The PDK used here is ASAP7 with modified .lib files: the timing, capacitance and power values were changed, while the .lef, .gds and wire RC files are unchanged. All results below are for the modified .lib, and differ from what the original PDK gives.

--- config.mk ---
export PLATFORM = asap7
export DESIGN_NAME = store_buffer
export DESIGN_NICKNAME = d
export VERILOG_FILES = /design/src/rtl/store_buffer_pkg.sv /design/src/rtl/store_buffer.sv
export SDC_FILE = /design/constraint.sdc
export NUM_CORES = 1
export LEC_CHECK = 0
export BC_NLDM_LIB_FILES = /design/modified/asap7sc7p5t_AO_RVT_FF_nldm_211120.lib /design/modified/asap7sc7p5t_INVBUF_RVT_FF_nldm_220122.lib /design/modified/asap7sc7p5t_OA_RVT_FF_nldm_211120.lib /design/modified/asap7sc7p5t_SIMPLE_RVT_FF_nldm_211120.lib /design/modified/asap7sc7p5t_SEQ_RVT_FF_nldm_220123.lib
export BUFFER_PORTS_ARGS = -buffer_cell BUFx2_ASAP7_75t_R
export CAP_MARGIN = 15
export CORE_MARGIN = 1
export CORE_UTILIZATION = 60
export CORNER = BC
export CTS_CLUSTER_DIAMETER = 10
export DETAILED_ROUTE_END_ITERATION = 7
export GPL_ROUTABILITY_DRIVEN = 0
export PLACE_DENSITY = 0.81
export SETUP_SLACK_MARGIN = 30.0
export SLEW_MARGIN = 20
export SYNTH_ARGS = -nofsm -noshare
export SYNTH_HDL_FRONTEND = slang
export SYNTH_SLANG_ARGS = --single-unit
--- constraint.sdc ---
# times in ps, capacitances in fF
create_clock -name clk -period 476 [get_ports clk]
set_clock_uncertainty 5 [all_clocks]
set_input_delay 23.8 -clock clk [delete_from_list [all_inputs] [get_ports clk]]
set_output_delay 23.8 -clock clk [all_outputs]
set_load 2 [all_outputs]
--- src/rtl/store_buffer_pkg.sv ---
// Shared processor definitions for the store buffer: the default depth and the
// entry layout used by the buffer storage.
package store_buffer_pkg;

    localparam int SB_DEPTH = 4;
    localparam int SB_XLEN  = 32;

    typedef struct packed {
        logic               valid;
        logic [SB_XLEN-1:0] addr;
        logic [SB_XLEN-1:0] data;
    } sb_entry_t;

endpackage

--- src/rtl/store_buffer.sv ---
// In-order word store buffer between the core memory stage and data memory,
// with zero-latency youngest-match load forwarding.
module store_buffer
    import store_buffer_pkg::*;
#(
    parameter int DEPTH = SB_DEPTH,
    parameter int WIDTH = SB_XLEN
) (
    input  logic             clk,
    input  logic             reset,
    input  logic             MemWriteM,
    input  logic [WIDTH-1:0] DataAdrM,
    input  logic [WIDTH-1:0] WriteDataM,
    output logic [WIDTH-1:0] ReadDataM,
    output logic             StallM,
    input  logic [WIDTH-1:0] RdData,
    output logic             WrEn,
    output logic [WIDTH-1:0] WrAdr,
    output logic [WIDTH-1:0] WrData,
    input  logic             WrReady,
    output logic             Empty
);

    localparam int PW = $clog2(DEPTH);
    localparam int CW = PW + 1;

    sb_entry_t        ent [DEPTH];
    logic [PW-1:0]    head;
    logic [PW-1:0]    tail;
    logic [CW-1:0]    count;
    logic             full;
    logic             push;
    logic             pop;
    logic [WIDTH-1:0] st_adr;

    assign full   = (count == CW'(DEPTH));
    assign Empty  = (count == '0);
    assign StallM = MemWriteM & full;
    assign push   = MemWriteM & ~full;
    assign WrEn   = ~Empty;
    assign pop    = WrEn & WrReady;
    assign st_adr = {DataAdrM[WIDTH-1:2], 2'b00};
    assign WrAdr  = WIDTH'(ent[head].addr);
    assign WrData = WIDTH'(ent[head].data);

    // Walk from oldest to youngest so the last match seen is the youngest store.
    function automatic logic [WIDTH-1:0] youngest_match(
        input logic [PW-1:0]    hd,
        input logic [WIDTH-1:0] adr,
        input logic [WIDTH-1:0] mem
    );
        logic [WIDTH-1:0] res;
        logic [WIDTH-1:0] eadr;
        logic [PW-1:0]    idx;
        res = mem;
        for (int i = 0; i < DEPTH; i++) begin
            idx  = hd + PW'(i);
            eadr = WIDTH'(ent[idx].addr);
            if (ent[idx].valid && (((eadr ^ adr) & ~WIDTH'(3)) == '0)) begin
                res = WIDTH'(ent[idx].data);
            end
        end
        return res;
    endfunction

    always_comb begin
        ReadDataM = youngest_match(head, DataAdrM, RdData);
    end

    // Push and pop never target the same slot: that needs head==tail, i.e. full or empty.
    always_ff @(posedge clk) begin
        if (!reset) begin
            head  <= '0;
            tail  <= '0;
            count <= '0;
            for (int i = 0; i < DEPTH; i++) begin
                ent[i].valid <= 1'b0;
            end
        end else begin
            if (push) begin
                ent[tail].valid <= 1'b1;
                ent[tail].addr  <= SB_XLEN'(st_adr);
                ent[tail].data  <= SB_XLEN'(WriteDataM);
                tail            <= tail + PW'(1);
            end
            if (pop) begin
                ent[head].valid <= 1'b0;
                head            <= head + PW'(1);
            end
            case ({push, pop})
                2'b10:   count <= count + CW'(1);
                2'b01:   count <= count - CW'(1);
                default: count <= count;
            endcase
        end
    end

endmodule

--- asap7_excerpts/config.mk ---
# Some lines of asap7/config.mk
# The design's config.mk overrides what is set with ?=.
export DONT_USE_CELLS          = *x1p*_ASAP7* *xp*_ASAP7*
export DONT_USE_CELLS          += SDF* ICG*
export IO_PLACER_H             ?= M4
export IO_PLACER_V             ?= M5
export PLACE_DENSITY ?= 0.60
export MIN_ROUTING_LAYER       ?= M2
export MIN_CLK_ROUTING_LAYER   ?= M4
export MAX_ROUTING_LAYER       ?= M7
--- asap7_excerpts/tech.lef ---
# Some lines of asap7/lef/asap7_tech_1x_201209.lef
LAYER M1
  TYPE ROUTING ;
  DIRECTION VERTICAL ;
  PITCH 0.036 ;
  WIDTH 0.018 ;
END M1
LAYER M2
  TYPE ROUTING ;
  DIRECTION HORIZONTAL ;
  WIDTH 0.018 ;
  PITCH 0.045 0.036 ;
END M2
LAYER M3
  TYPE ROUTING ;
  DIRECTION VERTICAL ;
  PITCH 0.036 ;
  WIDTH 0.018 ;
END M3
LAYER M4
  TYPE ROUTING ;
  DIRECTION HORIZONTAL ;
  PITCH 0.048 ;
  WIDTH 0.024 ;
END M4
LAYER M5
  TYPE ROUTING ;
  DIRECTION VERTICAL ;
  PITCH 0.048 ;
  WIDTH 0.024 ;
END M5
LAYER M6
  TYPE ROUTING ;
  DIRECTION HORIZONTAL ;
  PITCH 0.064 ;
  WIDTH 0.032 ;
END M6
LAYER M7
  TYPE ROUTING ;
  DIRECTION VERTICAL ;
  PITCH 0.064 ;
  WIDTH 0.032 ;
  TYPE ROUTING ;
  DIRECTION VERTICAL ;
END M7
# Some lines of asap7/lef/asap7sc7p5t_28_R_1x_220121a.lef
SITE asap7sc7p5t
  CLASS CORE ;
  SIZE 0.054 BY 0.270 ;
END asap7sc7p5t
--- asap7_excerpts/setRC.tcl ---
# Some lines of asap7/setRC.tcl
# Resistance in kohm and capacitance in fF, per um of wire. Final timing uses extracted values instead.
set_layer_rc -layer M2 -resistance 4.62311E-02 -capacitance 1.84542E-01
set_layer_rc -layer M3 -resistance 3.63251E-02 -capacitance 1.53955E-01
set_layer_rc -layer M4 -resistance 2.03083E-02 -capacitance 1.89434E-01
set_layer_rc -layer M5 -resistance 1.93005E-02 -capacitance 1.71593E-01
set_layer_rc -layer M6 -resistance 1.18619E-02 -capacitance 1.76146E-01
set_layer_rc -layer M7 -resistance 1.25311E-02 -capacitance 1.47030E-01
set_wire_rc -signal -resistance 3.23151E-02 -capacitance 1.73323E-01
set_wire_rc -clock -resistance 5.13971E-02 -capacitance 1.44549E-01
--- asap7_excerpts/modified/cells.lib ---
/* Modified .lib (not the original ASAP7 values) */
/* An excerpt, not the whole library; the values are the modified ones that the flow read. Cells:
   for some kinds of gate, the type with the most total area after synthesis of the first run. Some
   cells of the worst setup path after synthesis of the first run are included. Some of that path's
   arcs have their delay table, with only the index points near the path's slews and loads. Of an
   arc's conditions, only those that set its delay on the path are kept. Further tables are
   examples, with their first few index points only. Units and nominal conditions, the same in each
   file, are given once. Everything else is left out. */
/* /design/modified/asap7sc7p5t_AO_RVT_FF_nldm_211120.lib (modified) */
library (asap7sc7p5t_AO_RVT_FF_nldm_211120) {
  delay_model : table_lookup;
  capacitive_load_unit (1,ff);
  leakage_power_unit : "1pW";
  time_unit : "1ps";
  voltage_unit : "1V";
  nom_voltage : 0.77;
  lu_table_template (delay_template_7x7_x1) {
    variable_1 : input_net_transition;
    variable_2 : total_output_net_capacitance;
  }
  power_lut_template (power_template_7x7_x1) {
    variable_1 : input_transition_time;
    variable_2 : total_output_net_capacitance;
  }
  cell (AO21x1_ASAP7_75t_R) {
    area : 0.08748;
    leakage_power () {
      value : 79.5546;
    }
    pin (Y) {
      direction : output;
      function : "(A1 * A2) + (B)";
      timing () {
        related_pin : "B";
        timing_sense : positive_unate;
        timing_type : combinational;
        when : "(!A1 * A2)";
        cell_fall (delay_template_7x7_x1) {
          index_1 ("5, 10, 20");
          index_2 ("2.88, 5.76");
          values ( \
            "22.8478, 30.3885", \
            "24.0526, 31.6049", \
            "26.3777, 33.9336" \
          );
        }
      }
      internal_power () {
        related_pin : "B";
        when : "(!A1 * !A2)";
        rise_power (power_template_7x7_x1) {
          index_1 ("5, 10");
          index_2 ("0.72, 1.44");
          values ( \
            "0.10837, 0.113468", \
            "0.103166, 0.107361" \
          );
        }
      }
    }
    pin (A1) {
      direction : input;
      capacitance : 0.651008;
    }
    pin (A2) {
      direction : input;
      capacitance : 0.665882;
    }
    pin (B) {
      direction : input;
      capacitance : 0.666186;
    }
  }
}
/* /design/modified/asap7sc7p5t_INVBUF_RVT_FF_nldm_220122.lib (modified) */
library (asap7sc7p5t_INVBUF_RVT_FF_nldm_211120) {
  lu_table_template (delay_template_7x7_x1) {
    variable_1 : input_net_transition;
    variable_2 : total_output_net_capacitance;
  }
  cell (BUFx2_ASAP7_75t_R) {
    area : 0.0729;
    leakage_power () {
      value : 93.9369;
    }
    pin (Y) {
      direction : output;
      function : "A";
    }
    pin (A) {
      direction : input;
      capacitance : 0.565501;
    }
  }
  cell (BUFx4f_ASAP7_75t_R) {
    area : 0.11664;
    pin (Y) {
      direction : output;
      function : "A";
      timing () {
        related_pin : "A";
        timing_sense : positive_unate;
        timing_type : combinational;
        cell_fall (delay_template_7x7_x1) {
          index_1 ("10, 20");
          index_2 ("2.88, 5.76");
          values ( \
            "22.4832, 25.8816", \
            "27.227, 30.5573" \
          );
        }
      }
    }
    pin (A) {
      direction : input;
      capacitance : 1.06815;
    }
  }
  cell (INVx1_ASAP7_75t_R) {
    area : 0.04374;
    leakage_power () {
      value : 40.4441;
    }
    pin (Y) {
      direction : output;
      function : "!A";
      timing () {
        related_pin : "A";
        timing_sense : negative_unate;
        timing_type : combinational;
        cell_rise (delay_template_7x7_x1) {
          index_1 ("5, 10");
          index_2 ("0.72, 1.44");
          values ( \
            "5.81731, 8.02926", \
            "7.47277, 9.91282" \
          );
        }
      }
    }
    pin (A) {
      direction : input;
      capacitance : 0.690553;
    }
  }
}
/* /design/modified/asap7sc7p5t_OA_RVT_FF_nldm_211120.lib (modified) */
library (asap7sc7p5t_OA_RVT_FF_nldm_211120) {
  lu_table_template (delay_template_7x7_x1) {
    variable_1 : input_net_transition;
    variable_2 : total_output_net_capacitance;
  }
  cell (OA211x2_ASAP7_75t_R) {
    area : 0.11664;
    leakage_power () {
      value : 196.667;
    }
    pin (Y) {
      direction : output;
      function : "(A1 * B * C) + (A2 * B * C)";
      timing () {
        related_pin : "A1";
        timing_sense : positive_unate;
        timing_type : combinational;
        cell_rise (delay_template_7x7_x1) {
          index_1 ("5, 10, 20");
          index_2 ("1.44, 2.88, 5.76");
          values ( \
            "26.1347, 30.0287, 36.4603", \
            "28.0512, 31.8161, 38.2786", \
            "31.7413, 35.5976, 42.0358" \
          );
        }
      }
    }
    pin (A1) {
      direction : input;
      capacitance : 0.411286;
    }
    pin (A2) {
      direction : input;
      capacitance : 0.433518;
    }
    pin (B) {
      direction : input;
      capacitance : 0.332133;
    }
    pin (C) {
      direction : input;
      capacitance : 0.339918;
    }
  }
}
/* /design/modified/asap7sc7p5t_SIMPLE_RVT_FF_nldm_211120.lib (modified) */
library (asap7sc7p5t_SIMPLE_RVT_FF_nldm_250407) {
  lu_table_template (delay_template_7x7) {
    variable_1 : input_net_transition;
    variable_2 : total_output_net_capacitance;
  }
  power_lut_template (power_template_7x7) {
    variable_1 : input_transition_time;
    variable_2 : total_output_net_capacitance;
  }
  cell (AND2x2_ASAP7_75t_R) {
    area : 0.08748;
    cell_leakage_power : 78.595;
    leakage_power () {
      value : 78.595;
    }
    pin (Y) {
      direction : output;
      function : "(A * B)";
    }
    pin (A) {
      direction : input;
      capacitance : 0.542906;
    }
    pin (B) {
      direction : input;
      capacitance : 0.553931;
    }
  }
  cell (AND3x1_ASAP7_75t_R) {
    area : 0.08748;
    pin (Y) {
      direction : output;
      function : "(A * B * C)";
      timing () {
        related_pin : "C";
        timing_sense : positive_unate;
        timing_type : combinational;
        cell_rise (delay_template_7x7) {
          index_1 ("10, 20");
          index_2 ("0.72, 1.44");
          values ( \
            "19.9405, 22.8528", \
            "21.2829, 24.205" \
          );
        }
      }
    }
    pin (A) {
      direction : input;
      capacitance : 0.627189;
    }
    pin (B) {
      direction : input;
      capacitance : 0.587949;
    }
    pin (C) {
      direction : input;
      capacitance : 0.6196;
    }
  }
  cell (NAND2x1_ASAP7_75t_R) {
    area : 0.08748;
    cell_leakage_power : 81.0553;
    leakage_power () {
      value : 81.0553;
    }
    pin (Y) {
      direction : output;
      function : "(!A) + (!B)";
      timing () {
        related_pin : "B";
        timing_sense : negative_unate;
        timing_type : combinational;
        cell_fall (delay_template_7x7) {
          index_1 ("20, 40");
          index_2 ("1.44, 2.88, 5.76");
          values ( \
            "12.5479, 17.418, 25.1689", \
            "15.4702, 21.912, 31.9644" \
          );
        }
      }
    }
    pin (A) {
      direction : input;
      capacitance : 0.938713;
    }
    pin (B) {
      direction : input;
      capacitance : 0.940078;
    }
  }
  cell (NOR2x1_ASAP7_75t_R) {
    area : 0.08748;
    cell_leakage_power : 50.0015;
    leakage_power () {
      value : 50.0015;
    }
    pin (Y) {
      direction : output;
      function : "(!A * !B)";
      timing () {
        related_pin : "A";
        timing_sense : negative_unate;
        timing_type : combinational;
        cell_rise (delay_template_7x7) {
          index_1 ("5, 10");
          index_2 ("0.72, 1.44");
          values ( \
            "12.6306, 16.1471", \
            "14.8993, 18.5281" \
          );
        }
      }
      internal_power () {
        related_pin : "B";
        rise_power (power_template_7x7) {
          index_1 ("5, 10, 20");
          index_2 ("0.72, 1.44, 2.88");
          values ( \
            "0.65271, 0.667794, 0.679926", \
            "0.635939, 0.648449, 0.664934", \
            "0.632976, 0.639323, 0.649836" \
          );
        }
      }
    }
    pin (A) {
      direction : input;
      capacitance : 0.969602;
    }
    pin (B) {
      direction : input;
      capacitance : 0.982729;
    }
  }
  cell (OR3x1_ASAP7_75t_R) {
    area : 0.08748;
    cell_leakage_power : 83.7277;
    leakage_power () {
      value : 83.7277;
    }
    pin (Y) {
      direction : output;
      function : "(A) + (B) + (C)";
      timing () {
        related_pin : "C";
        timing_sense : positive_unate;
        timing_type : combinational;
        cell_fall (delay_template_7x7) {
          index_1 ("10, 20");
          index_2 ("1.44, 2.88");
          values ( \
            "28.9982, 34.321", \
            "31.1119, 36.4371" \
          );
        }
      }
    }
    pin (A) {
      direction : input;
      capacitance : 0.542567;
    }
    pin (B) {
      direction : input;
      capacitance : 0.508945;
    }
    pin (C) {
      direction : input;
      capacitance : 0.536402;
    }
  }
  cell (TIELOx1_ASAP7_75t_R) {
    area : 0.04374;
    cell_leakage_power : 2.04931;
    leakage_power () {
      value : 2.04931;
    }
    pin (L) {
      direction : output;
      function : "0";
    }
  }
  cell (XNOR2x2_ASAP7_75t_R) {
    area : 0.16038;
    cell_leakage_power : 243.897;
    leakage_power () {
      value : 243.897;
    }
    pin (Y) {
      direction : output;
      function : "(A * B) + (!A * !B)";
      timing () {
        related_pin : "B";
        timing_sense : non_unate;
        timing_type : combinational;
        cell_rise (delay_template_7x7) {
          index_1 ("20, 40");
          index_2 ("1.44, 2.88");
          values ( \
            "35.1105, 38.3717", \
            "40.297, 43.5614" \
          );
        }
      }
    }
    pin (A) {
      direction : input;
      capacitance : 1.16882;
    }
    pin (B) {
      direction : input;
      capacitance : 1.09549;
    }
  }
}
/* /design/modified/asap7sc7p5t_SEQ_RVT_FF_nldm_220123.lib (modified) */
library (asap7sc7p5t_SEQ_RVT_FF_nldm_220123) {
  lu_table_template (delay_template_7x7) {
    variable_1 : input_net_transition;
    variable_2 : total_output_net_capacitance;
  }
  power_lut_template (passive_power_template_7x1) {
    variable_1 : input_transition_time;
  }
  cell (DFFHQNx1_ASAP7_75t_R) {
    area : 0.2916;
    leakage_power () {
      value : 194.4;
    }
    pin (QN) {
      direction : output;
      function : "IQN";
      timing () {
        related_pin : "CLK";
        timing_sense : non_unate;
        timing_type : rising_edge;
        cell_fall (delay_template_7x7) {
          index_1 ("5, 10");
          index_2 ("2.88, 5.76");
          values ( \
            "51.9569, 63.0319", \
            "53.8687, 64.9425" \
          );
        }
      }
    }
    pin (CLK) {
      direction : input;
      capacitance : 0.464589;
      internal_power () {
        when : "(!D * !QN)";
        fall_power (passive_power_template_7x1) {
          index_1 ("5, 10");
          values ( \
            "0.839429, 0.832653" \
          );
        }
      }
    }
    pin (D) {
      direction : input;
      capacitance : 0.553001;
    }
    ff (IQN,IQNN) {
      clocked_on : "CLK";
      next_state : "!D";
    }
  }
}
# results with the modified .lib
# Yosys cells after proc, flatten, opt, wreduce, memory -nomap -nowiden

Memory sizes are Yosys's and may differ from the RTL's. A register that Yosys moved wholly into a read port is not among the register bits.
Index checks and enable logic that the tools add are counted.

Reduce and logical (&&, ||, !) cells: 12
Multiplexer cells: 20
$add $sub $neg: 6
Eq/ne operators: 3
Bitwise gates (word level): 9

Operator list:

| cell                                                               | number |
|---|---|
| 32-bit zero test                                                   | 4 |
| 32-bit 2-to-1 mux                                                  | 4 |
| 32-bit XOR                                                         | 4 |
| 63-bit 2-to-1 mux                                                  | 2 |
| 63-bit OR reduction                                                | 2 |
| 2-bit 2-to-1 mux                                                   | 6 |
| 1-bit 2-to-1 mux                                                   | 7 |
| 3-bit one-hot mux with 2 select lines                              | 1 |
| 2-bit by 1-bit adder with 2-bit output, second input constant      | 2 |
| 2-bit adder, second input constant                                 | 2 |
| 1-bit logical AND                                                  | 4 |
| 3-bit by 1-bit adder with 3-bit output, second input constant      | 1 |
| 1-bit AND                                                          | 3 |
| 3-bit == test, second input constant                               | 1 |
| 3-bit zero test                                                    | 1 |
| 3-bit by 1-bit subtractor with 3-bit output, second input constant | 1 |
| 2-bit by 1-bit == test with 1-bit output, second input constant    | 1 |
| 2-bit == test, second input constant                               | 1 |
| 1-bit inverter                                                     | 2 |
| 2-bit nonzero test                                                 | 1 |

Memory bits (writable): 252
Bits of input ports: 100
Output and inout bits: 99
Memories: 1
Register bits after elaboration: 7

Memory list:

| name | depth | width | rd ports | clocked after Yosys merged registers in | write ports | line               | text |
|---|---|---|---|---|---|---|---|
| ent  | 4     | 63    | 4        | 1                                       | 4           | store_buffer.sv:27 | `sb_entry_t ent [DEPTH];` |

# Logic depth before layout (Yosys ltp)

Gate-level depths: netlist of the first run.

Depth after elaboration: 8
Gate-level depth with buffers: 14
Mapped depth without buffers: 9

# Least setup slack after synthesis of the first run

OpenSTA, ideal clock, no wires.

Path kind: flip-flop to output port
Start: register head[0]
End: output port ReadDataM[10]
Cell stages (with the launch flop): 14
Arrival: 422.2 ps
Path slack: 25.0 ps
Path buffers: 4
Path through: DFFHQNx1 BUFx12f BUFx4f AND2x2 AO21x1 XNOR2x2 AND3x1 OA211x2 AND4x2 NAND2x1 BUFx6f BUFx3 OA211x2 OR3x1

Word-level cells in the longest chain between the ends: 8
Elaborated cells between the ends (all ways): 16

RTL lines:

| what                                   | line               | text |
|---|---|---|
| start, declared                        | store_buffer.sv:28 | `logic [PW-1:0] head;` |
| start signal, assigned                 | store_buffer.sv:88 | `head <= head + PW'(1);` |
| 2-bit by 1-bit adder with 2-bit output | store_buffer.sv:57 | `idx = hd + PW'(i);` |
| memory 4 x 63 bit (*)                  | -                  |  |
| 32-bit XOR                             | store_buffer.sv:59 | `if (ent[idx].valid && (((eadr ^ adr) & ~WIDTH'(3)) == '0)) begin` |
| 32-bit zero test                       | store_buffer.sv:59 |  |
| 1-bit logical AND                      | store_buffer.sv:59 |  |
| 32-bit 2-to-1 mux (2 in a row)         | store_buffer.sv:59 |  |
| 32-bit 2-to-1 mux (*)                  | store_buffer.sv:59 |  |
| end, declared                          | store_buffer.sv:14 | `output logic [WIDTH-1:0] ReadDataM,` |

Mark *: on every way between the ends. The rest lies on a longest branch, timed or not.

# Final worst setup path of the first run

Start: register head[0]
End: output port ReadDataM[11]

The elaborated chain is that of the path after synthesis.

# Cells and area after synthesis of the first run, for the excerpt's cell types

Instances and area:

| cell             | number | total area (um2) |
|---|---|---|
| DFFHQNx1         | 261    | 76.108 |
| AO21x1           | 617    | 53.975 |
| NOR2x1           | 373    | 32.630 |
| OA211x2          | 256    | 29.860 |
| NAND2x1          | 259    | 22.657 |
| AND2x2           | 246    | 21.520 |
| BUFx2            | 242    | 17.642 |
| XNOR2x2          | 68     | 10.906 |
| INVx1            | 209    | 9.142 |
| OR3x1            | 82     | 7.173 |
| AND3x1           | 78     | 6.823 |
| BUFx4f           | 8      | 0.933 |
| TIELOx1          | 1      | 0.044 |
| other types (30) | 578    | 69.882 |
| total            | 3278   | 359.295 |

# Worst setup path after synthesis of the first run, arc by arc

OpenSTA, ideal clock, no wires.

Path kind: flip-flop to output port
Clock arrival at the launching flip-flop: 0.0 ps

Arc by arc:

| cell     | arc     | edges      | slew at the input (ps) | load capacitance (fF) | cell delay (ps) |
|---|---|---|---|---|---|
| DFFHQNx1 | CLK->QN | rise->fall | 0.0                    | 4.95                  | 58.0 |
| BUFx12f  | A->Y    | fall->fall | 43.0                   | 11.57                 | 36.5 |
| BUFx4f   | A->Y    | fall->fall | 16.4                   | 5.72                  | 28.8 |
| AND2x2   | A->Y    | fall->fall | 16.5                   | 0.67                  | 19.5 |
| AO21x1   | B->Y    | fall->fall | 7.0                    | 4.97                  | 28.8 |
| XNOR2x2  | B->Y    | fall->rise | 29.9                   | 0.62                  | 35.8 |
| AND3x1   | C->Y    | rise->rise | 10.4                   | 0.41                  | 18.7 |
| OA211x2  | A1->Y   | rise->rise | 8.8                    | 0.59                  | 25.3 |
| AND4x2   | C->Y    | rise->rise | 10.3                   | 3.56                  | 35.1 |
| NAND2x1  | B->Y    | rise->fall | 20.8                   | 1.87                  | 14.1 |
| BUFx6f   | A->Y    | fall->fall | 18.5                   | 4.72                  | 26.4 |
| BUFx3    | A->Y    | fall->fall | 12.0                   | 3.34                  | 25.5 |
| OA211x2  | C->Y    | fall->fall | 13.9                   | 0.54                  | 38.0 |
| OR3x1    | C->Y    | fall->fall | 12.1                   | 2.00                  | 31.5 |

Arrival: 422.2 ps
Required time: 447.2 ps
Path slack: 25.0 ps

# results with the modified .lib
==> out/results.ini, run 1 <==
[global_route]
overflow=0
use_m4_pct=4.81
track_usage_pct=16.9
grt_max_degree=121
grt_pass1_vias=30000
grt_busiest_layer=M3
grt_pass1_wl_um=15500
use_m2_pct=35.4
grtUsagem3_pct=36.7

[clock_network]
root_buffer=BUFx8
cts.sink_count=261
cts_max_path_buffers=3
clk-insertion-delay-late_ps=115
cts_tree=built
clkTransAtPathRegs_ps=24
htreeDepth=1
numCtsBuffers=20

[layout]
antenna_cells=0
finalNetCount=3830
fin_util_pct=69.9
syn2layout_area_growth_pct=15.4
drive_gt1_share_pct=41.9

[sta]
grt_setup_unrepaired=true
layout_setup_ws_ps=-166
slew_viol_final=0
max_freq_mhz=1560
setup_violations=32
maxSlewHeadroom_pct=19.9
worstMarginPinSlew_ps=256
period_share_pct=135
fin_setup_tns_ps=-5135
holdWs_ps=1.95
period_minus_slack_ps=642
hold_viol=0

[drt]
drtIter0Drc=985
dr_wl_m4_um=1550
ant_nets=0
routed_wl_um=10400
vias=32900
via_per_inst=8.38
post_drt_wl_per_cell_um=2.66
drc=0
firstDrtPassIters=5
wl_m3_um=5270
wl_m2_um=3120

[die]
row_count=90
die_w_um=26.5
dieArea_um2=701
die_h_um=26.5
core_um2=593
ios=199
start_util_pct=60.6

[critical_path]
arrival_ps=613
r2r_cells=8
crit_type=flip-flop to output pin
r2r-end=ent[3][33]
ff2ff_setup_slack_ps=53
endpoint_kind=output pin
cp.required_ps=447
worstReg2RegStart=count[1]
startpoint_type=flip-flop
crit_fanout=16
startpoint=head[0]

[pwr]
power_density_mw_per_mm2=16800
p_total_mw=6.95
leakagePower_nw=338
peakVddDrop_mv=5.38

[yosys]
yosysSeqAreaShare_pct=21.2
synth_async_sr_flop_share_pct=0
postSynthCellCount=3278
ys_warn_count=1
synth_area_um2=359
ys_ff_latch=261
syn_area_per_cell_um2=0.110
yosysUniqueCellTypes=43
ys.flop_type=DFFHQNx1

[hold_path]
holdPathStages=4
min_to=ent[3][60]
min_from=DataAdrM[30]
hold_class=primary input to flip-flop

[run_status]
violations=negative setup slack
status=finished, violations left

[place]
place_ws_ps=-46.9
io_buffers=194
place_hpwl_um=7250

[job]
maxCapViolations=0

-- logic make-up after synthesis --
group,Yosys count,share of synthesized area [%]
and+or+nand+nor,1245,31.4
xor gates and xnor gates,76,3.39
buffers and inverters,509,9.19
DFF,261,21.2
AOI/OAI and AO/OA,1186,34.8
other,1,0.0122
-- synthesized netlist by cell type, types with 10 or more instances --
| master | number | area (um^2) |
|---|---|---|
| AOI221x1 | 10 | 2.04 |
| OR3x1 | 82 | 7.17 |
| NOR3x1 | 12 | 1.92 |
| AOI21x1 | 26 | 3.03 |
| OAI21x1 | 42 | 4.90 |
| XNOR2x2 | 68 | 10.9 |
| AND3x1 | 78 | 6.82 |
| OAI22x1 | 19 | 2.77 |
| DFFHQNx1 | 261 | 76.1 |
| NAND3x1 | 11 | 1.76 |
| NAND2x1 | 259 | 22.7 |
| OA211x2 | 256 | 29.9 |
| OA21x2 | 93 | 9.49 |
| OA22x2 | 27 | 3.94 |
| OR4x1 | 11 | 1.12 |
| INVx1 | 209 | 9.14 |
| AO21x1 | 617 | 54.0 |
| OR2x2 | 73 | 6.39 |
| NOR2x1 | 373 | 32.6 |
| AO22x1 | 16 | 2.10 |
| AOI211x1 | 21 | 3.67 |
| BUFx2 | 242 | 17.6 |
| BUFx3 | 37 | 3.24 |
| AND5x1 | 33 | 3.85 |
| AOI22x1 | 42 | 6.12 |
| AND2x2 | 246 | 21.5 |
| AND4x1 | 59 | 6.02 |
-- where the power goes --
group          total, mW  switching, mW  internal, mW
clock              0.860          0.373         0.487
combinational       4.11           1.89          2.22
sequential          1.98          0.414          1.57
-- metal layers --
layer / up-vias / share of wire [%]
M1: 12300 / -
M2: 17300 / 30
M3: 2909 / 50
M4: 391 / 15
M5: 12 / 4.6
M6: 2 / 0.086
M7: - / 0.019
-- area by class of cell --
class / instances / area, um^2
Sequential cell: 261 / 76.2
Clock buffer: 23 / 6.65
Multi-Input combinational cell: 2507 / 251
Clock inverter: 13 / 3.12
Tie cell: 2 / 0.0875
Timing Repair Buffer: 727 / 63.2
Tap cell: 180 / 5.25
Fill cell: 2894 / 179
Inverter: 211 / 9.36
-- repair_timing --
item                                   CTS  global route
setup endpoints to repair               56            56
gates resized for setup                 26            29
hold buffers                           291             0
endpoints found under the hold margin  261             0
gates cloned                             3             7
setup buffers                            3             5
pin swaps                               17            15
-- critical path, stage by stage (launching register included) --
cell and delay [ps]:
DFFHQNx3 65, BUFx6f 30, BUFx3 39, AND2x2 24, AO21x1 29, BUFx3 31, OA22x2 24, AND5x1 32
AND4x1 30, AND5x1 36, AOI221x1 21, BUFx6f 34, BUFx3 28, OA21x2 21, OR3x1 24, BUFx2 25
-- registers in the layout (all words and copies together) (netlist names), named ones only --
| signal | cells |
|---|---|
| count | 3 |
| head | 2 |
| ent | 252 |
| tail | 2 |
-- metrics by stage --
stage | instance area, um^2 | instances
6_report | 415 | 3924
5_1_grt | 415 | 3924
4_1_cts | 412 | 3912
3_5_place_dp | 379 | 3579
3_3_place_gp | 379 | 3579
2_1_floorplan | 359 | 3279
-- layout by cell type (no fill, tap or decap), types with 7 or more instances in the layout --
cell / count
XNOR2x2: 68
AND2x2: 246
OAI21x1: 42
BUFx3: 153
OR3x1: 82
OR4x1: 11
NOR2x1: 373
DFFHQNx1: 257
AND5x1: 33
AO22x1: 16
AO21x1: 613
OA21x2: 93
OA211x2: 256
NAND2x1: 258
AOI21x1: 26
BUFx6f: 65
OAI22x1: 19
NAND3x1: 11
BUFx12f: 14
BUFx4f: 7
AOI221x1: 10
AND4x1: 55
OR2x2: 73
INVx1: 207
XOR2x2: 8
BUFx16f: 19
AOI211x1: 21
AND3x1: 76
OA22x2: 27
AOI22x1: 42
BUFx2: 485
NOR3x1: 11
-- worst max path at each step --
| stage | endpoint | slack [ps] | cells after the start |
|---|---|---|---|
| detailed placement | ReadDataM[30] | -47 | 13 |
| global route | ReadDataM[0] | -172 | 16 |
| finish | ReadDataM[11] | -166 | 15 |
| floorplan | ReadDataM[10] | 30 | 13 |
| global placement | ReadDataM[30] | -45 | 13 |
| CTS | ReadDataM[29] | -150 | 11 |
Note: power is estimated with default switching activity, not from simulation.
==> inputs of run 2 (changes only) <==
--- a/config.mk
+++ b/config.mk
@@ -14,7 +14,8 @@
 export CTS_CLUSTER_DIAMETER = 10
 export DETAILED_ROUTE_END_ITERATION = 7
 export GPL_ROUTABILITY_DRIVEN = 0
-export PLACE_DENSITY = 0.81
+export PLACE_DENSITY = 0.87
+export RECOVER_POWER = 25
 export SETUP_SLACK_MARGIN = 30.0
 export SLEW_MARGIN = 20
 export SYNTH_ARGS = -nofsm -noshare
# results with the modified .lib
==> out/results.ini, run 2 (synthesis results as in run 1) <==
[critical_path]
worstReg2RegStart=count[1]
arrival_ps=611  ; -2 ps
crit_type=flip-flop to output pin
cp.required_ps=447  ; about the same
startpoint=head[1]
crit_fanout=45  ; +29
endpoint_kind=output pin
startpoint_type=flip-flop

[pwr]
leakagePower_nw=352  ; +4.2%
power_density_mw_per_mm2=16400  ; -2.2%
peakVddDrop_mv=5.49  ; +2.1%

[sta]
worstMarginPinSlew_ps=207  ; -49.4 ps
setup_violations=32  ; unchanged
maxSlewHeadroom_pct=35.4  ; +15 points
layout_setup_ws_ps=-164  ; +2.05 ps
period_share_pct=134  ; -0.43 points
grt_setup_unrepaired=true
period_minus_slack_ps=640  ; -2.05 ps
slew_viol_final=0  ; unchanged
hold_viol=0  ; unchanged
max_freq_mhz=1560  ; +0.32%

[place]
io_buffers=194  ; unchanged
placed_area_um2=382  ; +0.79%
place_hpwl_um=7110  ; -1.9%
place_ws_ps=-37.4  ; +9.48 ps

[drt]
routed_wl_um=10700  ; +2.1%
firstDrtPassIters=5  ; unchanged
routed.top_layer=M6
drtIter0Drc=1006  ; +2.1%
wl_m3_um=5270  ; unchanged
vias=33500  ; +1.9%
wl_m2_um=3120  ; about the same
ant_nets=0  ; unchanged
via_per_inst=8.44  ; +0.61%
drc=0  ; unchanged
post_drt_wl_per_cell_um=2.68  ; +0.83%
dr_wl_m4_um=1840  ; +19%

[die]
row_count=90  ; unchanged
core_um2=593  ; unchanged
die_h_um=26.5  ; unchanged
dieArea_um2=701  ; unchanged
start_util_pct=60.6  ; unchanged
die_w_um=26.5  ; unchanged
ios=199  ; unchanged

[global_route]
grt_max_degree=117  ; -3.3%
grt_pass1_vias=28800  ; -4.1%
grt_pass1_wl_um=15200  ; -1.9%
overflow=0  ; unchanged
track_usage_pct=16.7  ; -0.23 points

[clock_network]
root_buffer=BUFx8
numCtsBuffers=17  ; -15%
cts_tree=built
cts.sink_count=261  ; unchanged
clkTransAtPathRegs_ps=21  ; -3 ps
htreeDepth=1  ; unchanged
cts_max_path_buffers=3  ; unchanged
clk-insertion-delay-late_ps=109  ; -6 ps

[hold_path]
hold_class=primary input to flip-flop
min_from=DataAdrM[23]

[layout]
largest_register_ffs=252  ; unchanged
final_cell_mix=608 x AO21x1, 449 x BUFx2, 370 x NOR2x1, 257 x DFFHQNx1, 256 x OA211x2
antenna_cells=0  ; unchanged
syn2layout_area_growth_pct=17.1
drive_gt1_share_pct=43.3  ; +1.4 points
layout_commonest_cell=AO21x1
largest_register=ent
reg_top3=ent x252, count x3
final_area_um2=421  ; +1.5%
fillers=2632  ; -9.1%
finalNetCount=3883  ; +1.4%

[run_status]
violations=negative setup slack
status=finished, violations left

[job]
maxCapViolations=0  ; unchanged

## run 2: changes by cell type in the layout (fill, tap and decap cells not counted), sizes merged
cell / previous run / this run
INV: 217 / 220
NAND2: 260 / 262
BUF: 750 / 798
CKINVDC: 7 / 4
## run 2: timing repair
item | 4_1_cts | 5_1_grt
setup buffers | 7 | 13
gates resized for setup | 26 | 129
gates cloned | 4 | 18
endpoints found under the hold margin | 261 | 0
endpoints found under the setup margin | 61 | 61
hold buffers | 283 | 0
pin swaps | 2 | 25
## run 2: cell type report
cell class | count | area [um^2] | area share, %
Clock buffer | 17 | 5.02 | 1.19
Clock inverter | 13 | 2.04 | 0.485
Inverter | 211 | 9.58 | 2.28
Multi-Input combinational cell | 2509 | 252 | 59.9
Sequential cell | 261 | 76.2 | 18.1
Tap cell | 180 | 5.25 | 1.25
Tie cell | 2 | 0.0875 | 0.0208
Timing Repair Buffer | 781 | 70.6 | 16.8
## run 2: critical path, stage by stage (launching register included)
cell and delay (ps):
DFFHQNx3 80, BUFx12f 40, OA211x2 68, NOR3x1 28
OA211x2 37, AND5x1 33, AND5x1 35, AOI221x1 22
BUFx6f 35, BUFx4f 28, OA21x2 20, OR3x1 23
BUFx2 25
## run 2: per-layer routing
metal,up-vias,global-route usage (%)
M7,-,0
M6,0,0
M5,6,3.38
M4,410,4.70
M3,3304,35.4
M2,17400,37.1
M1,12400,-
## run 2: where the power goes
group	internal [mW]	leakage [nW]	switching [mW]
Sequential	1.57	51.3	0.428
Clock	0.370	7.01	0.340
Combinational	2.27	294	1.92
## run 2: path summary, 6_finish.rpt
check,endpoint,slack (ps),cells after the start
hold reg to reg,ent[3][61],51,1
setup / recovery,ReadDataM[8],-164,12
hold / removal,ent[1][53],2,4
setup reg to reg,ent[1][17],92,8
## run 2: stage by stage
step | power, mW | hold slack [ps] | util, % | setup TNS (ps) | instances
after global routing | 7.04 | 3.98 | 71.0 | -5286 | 3974
after CTS | 6.67 | 0.206 | 69.5 | -4679 | 3943
final | 6.90 | 1.77 | 71.0 | -5137 | 3974
after detailed placement | 5.84 | 46.5 | 64.4 | -1053 | 3619
after floorplan | 5.06 | 21.2 | - | 0 | 3279
after global placement | 5.79 | 45.9 | 64.4 | -935 | 3619
==> inputs of run 3 (changes only) <==
==> constraint.sdc (replaced) <==
# times in ps, capacitances in fF
create_clock -name clk -period 690 [get_ports clk]
set_clock_uncertainty 5 [all_clocks]
set_input_delay 34.5 -clock clk [delete_from_list [all_inputs] [get_ports clk]]
set_output_delay 34.5 -clock clk [all_outputs]
set_load 5 [all_outputs]
# results with the modified .lib
==> out/results.ini, run 3 (synthesis results as in run 1) <==
[pwr]
peakVddDrop_mv=3.56  ; -35%
leakagePower_nw=330  ; -6.4%
power_density_mw_per_mm2=11800  ; -28%

[drt]
routed_wl_um=10500  ; -1.9%
drtIter0Drc=1072  ; +6.6%
ant_nets=0  ; unchanged
via_per_inst=8.64  ; +2.4%
drc=0  ; unchanged
post_drt_wl_per_cell_um=2.78  ; +3.6%
vias=32500  ; -3.0%
firstDrtPassIters=5  ; unchanged

[die]
die_h_um=26.5  ; unchanged
ios=199  ; unchanged
core_um2=593  ; unchanged
start_util_pct=60.6  ; unchanged
die_w_um=26.5  ; unchanged
dieArea_um2=701  ; unchanged
row_count=90  ; unchanged

[sta]
slew_viol_final=131  ; +131
max_freq_mhz=1460
grt_setup_unrepaired=true
period_share_pct=99.0
period_minus_slack_ps=683
holdWs_ps=-3.19  ; -4.96 ps
worstMarginPinSlew_ps=424  ; +217 ps
hold_viol=2  ; +2
setup_violations=0  ; -100%
maxSlewHeadroom_pct=-32.5  ; -68 points
fin_setup_tns_ps=0  ; +5137 ps

[layout]
antenna_cells=0  ; unchanged
drive_gt1_share_pct=39.7  ; -3.6 points
final_cell_mix=600 x AO21x1, 422 x BUFx2, 372 x NOR2x1, 257 x NAND2x1, 257 x DFFHQNx1
final_area_um2=404  ; -4.1%
layout_commonest_cell=AO21x1
largest_register=ent
reg_top3=ent x252, count x3
syn2layout_area_growth_pct=12.3
finalNetCount=3672  ; -5.4%
largest_register_ffs=252  ; unchanged

[place]
place_hpwl_um=6330  ; -11%
placed_area_um2=361  ; -5.4%
io_buffers=194  ; unchanged

[global_route]
grt_pass1_wl_um=14700  ; -3.5%
grt_pass1_vias=27600  ; -4.2%
track_usage_pct=16.1  ; -0.57 points
overflow=0  ; unchanged
grt_max_degree=134  ; +15%

[critical_path]
cp_cell_sequence=BUFx3, BUFx6f, OA211x2, OR3x1, AOI22x1, AND5x1, AND5x1, AOI221x1, BUFx3, BUFx3, OA21x2, OR3x1, BUFx3
max_stage_delay_ps=80  ; about the same
crit_top_cell=BUFx3
cp.required_ps=651  ; +203 ps
endpoint_kind=output pin
crit_fanout=39  ; -13%
slowest_stage=DFFHQNx3
arrival_ps=643  ; +33 ps
r2r_cells=7  ; -1
startpoint_type=flip-flop
ff2ff_setup_slack_ps=173  ; +81 ps
worstReg2RegStart=count[1]
r2r-end=ent[2][19]
crit_type=flip-flop to output pin

[clock_network]
clk-insertion-delay-late_ps=112  ; +3 ps
cts.sink_count=261  ; unchanged
cts_tree=built
htreeDepth=1  ; unchanged
clkTransAtPathRegs_ps=25  ; +3 ps
root_buffer=BUFx8
numCtsBuffers=18  ; +1
cts_max_path_buffers=3  ; unchanged

[hold_path]
min_from=WriteDataM[5]
min_to=ent[2][5]
holdPathStages=5  ; +1
hold_class=primary input to flip-flop

[run_status]
violations=negative hold slack, max-capacitance violations, max-slew violations
status=finished, violations left

[job]
maxCapViolations=1  ; +1

==> run 3: cell count changes in the layout (fill, tap and decap cells not counted), moves of 4 or more <==
cell	change
NAND2x1	+16
BUFx2	-27
BUFx6f	-25
AND2x4	+6
BUFx16f	+7
INVx4	+5
BUFx8	+4
NAND2x2	-12
AO21x1	-8
AO21x2	+8
BUFx3	-176
INVx2	-5
AND2x2	-6
==> run 3: area by class of cell <==
type | instances | area (um^2)
Timing Repair inverter | 4 | 0.350
Clock buffer | 22 | 6.62
Sequential cell | 261 | 76.2
Clock inverter | 9 | 2.29
Tie cell | 2 | 0.0875
Tap cell | 180 | 5.25
Timing Repair Buffer | 559 | 50.6
Fill cell | 2905 | 189
Inverter | 211 | 9.55
Multi-Input combinational cell | 2515 | 253
==> run 3: how the worst max path moves through the flow <==
stage                  from             to  slack (ps)  cells past startpoint
floorplan           head[0]  ReadDataM[10]         218                     13
global placement    head[0]  ReadDataM[27]          77                     12
detailed placement  head[0]  ReadDataM[25]          74                     12
CTS                 head[0]   ReadDataM[5]          28                     13
global route        head[0]  ReadDataM[21]           7                     14
finish              head[1]  ReadDataM[27]           7                     13
==> run 3: metal layers <==
metal | global-route usage [%] | wire length, um
M2 | 36.1 | 3040
M3 | 33.0 | 5060
M4 | 4.85 | 1880
M5 | 4.22 | 452
M6 | 0 | 19
M7 | 0 | 0
==> run 3: power by group <==
group,internal (mW),total (mW),switching [mW]
logic,1.44,2.82,1.37
clock network,0.327,0.566,0.239
registers,1.08,1.37,0.285
total,2.85,4.75,1.90
==> run 3: critical path, delay by kind of cell (launching register included) <==
family,cells,cell delay [ps]
AND/OR/NAND/NOR,4,134
AO/OA/AOI/OAI,4,125
flip-flops,1,80
buffers and inverters,5,166
==> run 3: through the flow <==
| step | cells | worst slack, ps | power [mW] | hold WS [ps] | util [%] |
|---|---|---|---|---|---|
| after global routing | 3763 | 7.17 | 4.85 | 0.990 | 68.1 |
| after global placement | 3407 | 77.1 | 3.87 | 46.4 | 60.9 |
| after floorplan | 3279 | 218 | 3.57 | 31.9 | - |
| after CTS | 3709 | 27.9 | 4.56 | 0.0390 | 66.4 |
| after detailed placement | 3407 | 73.7 | 3.90 | 47.6 | 60.9 |
| final | 3763 | 7.21 | 4.75 | -3.19 | 68.1 |
==> run 3: what timing repair did <==
item | 4_1_cts | 5_1_grt
endpoints found under the hold margin | 261 | 4
cloned | 18 | 25
resized for setup | 85 | 108
hold buffers | 242 | 2
setup buffers | 11 | 27
setup endpoints to repair | 32 | 32
pin swaps | 25 | 41
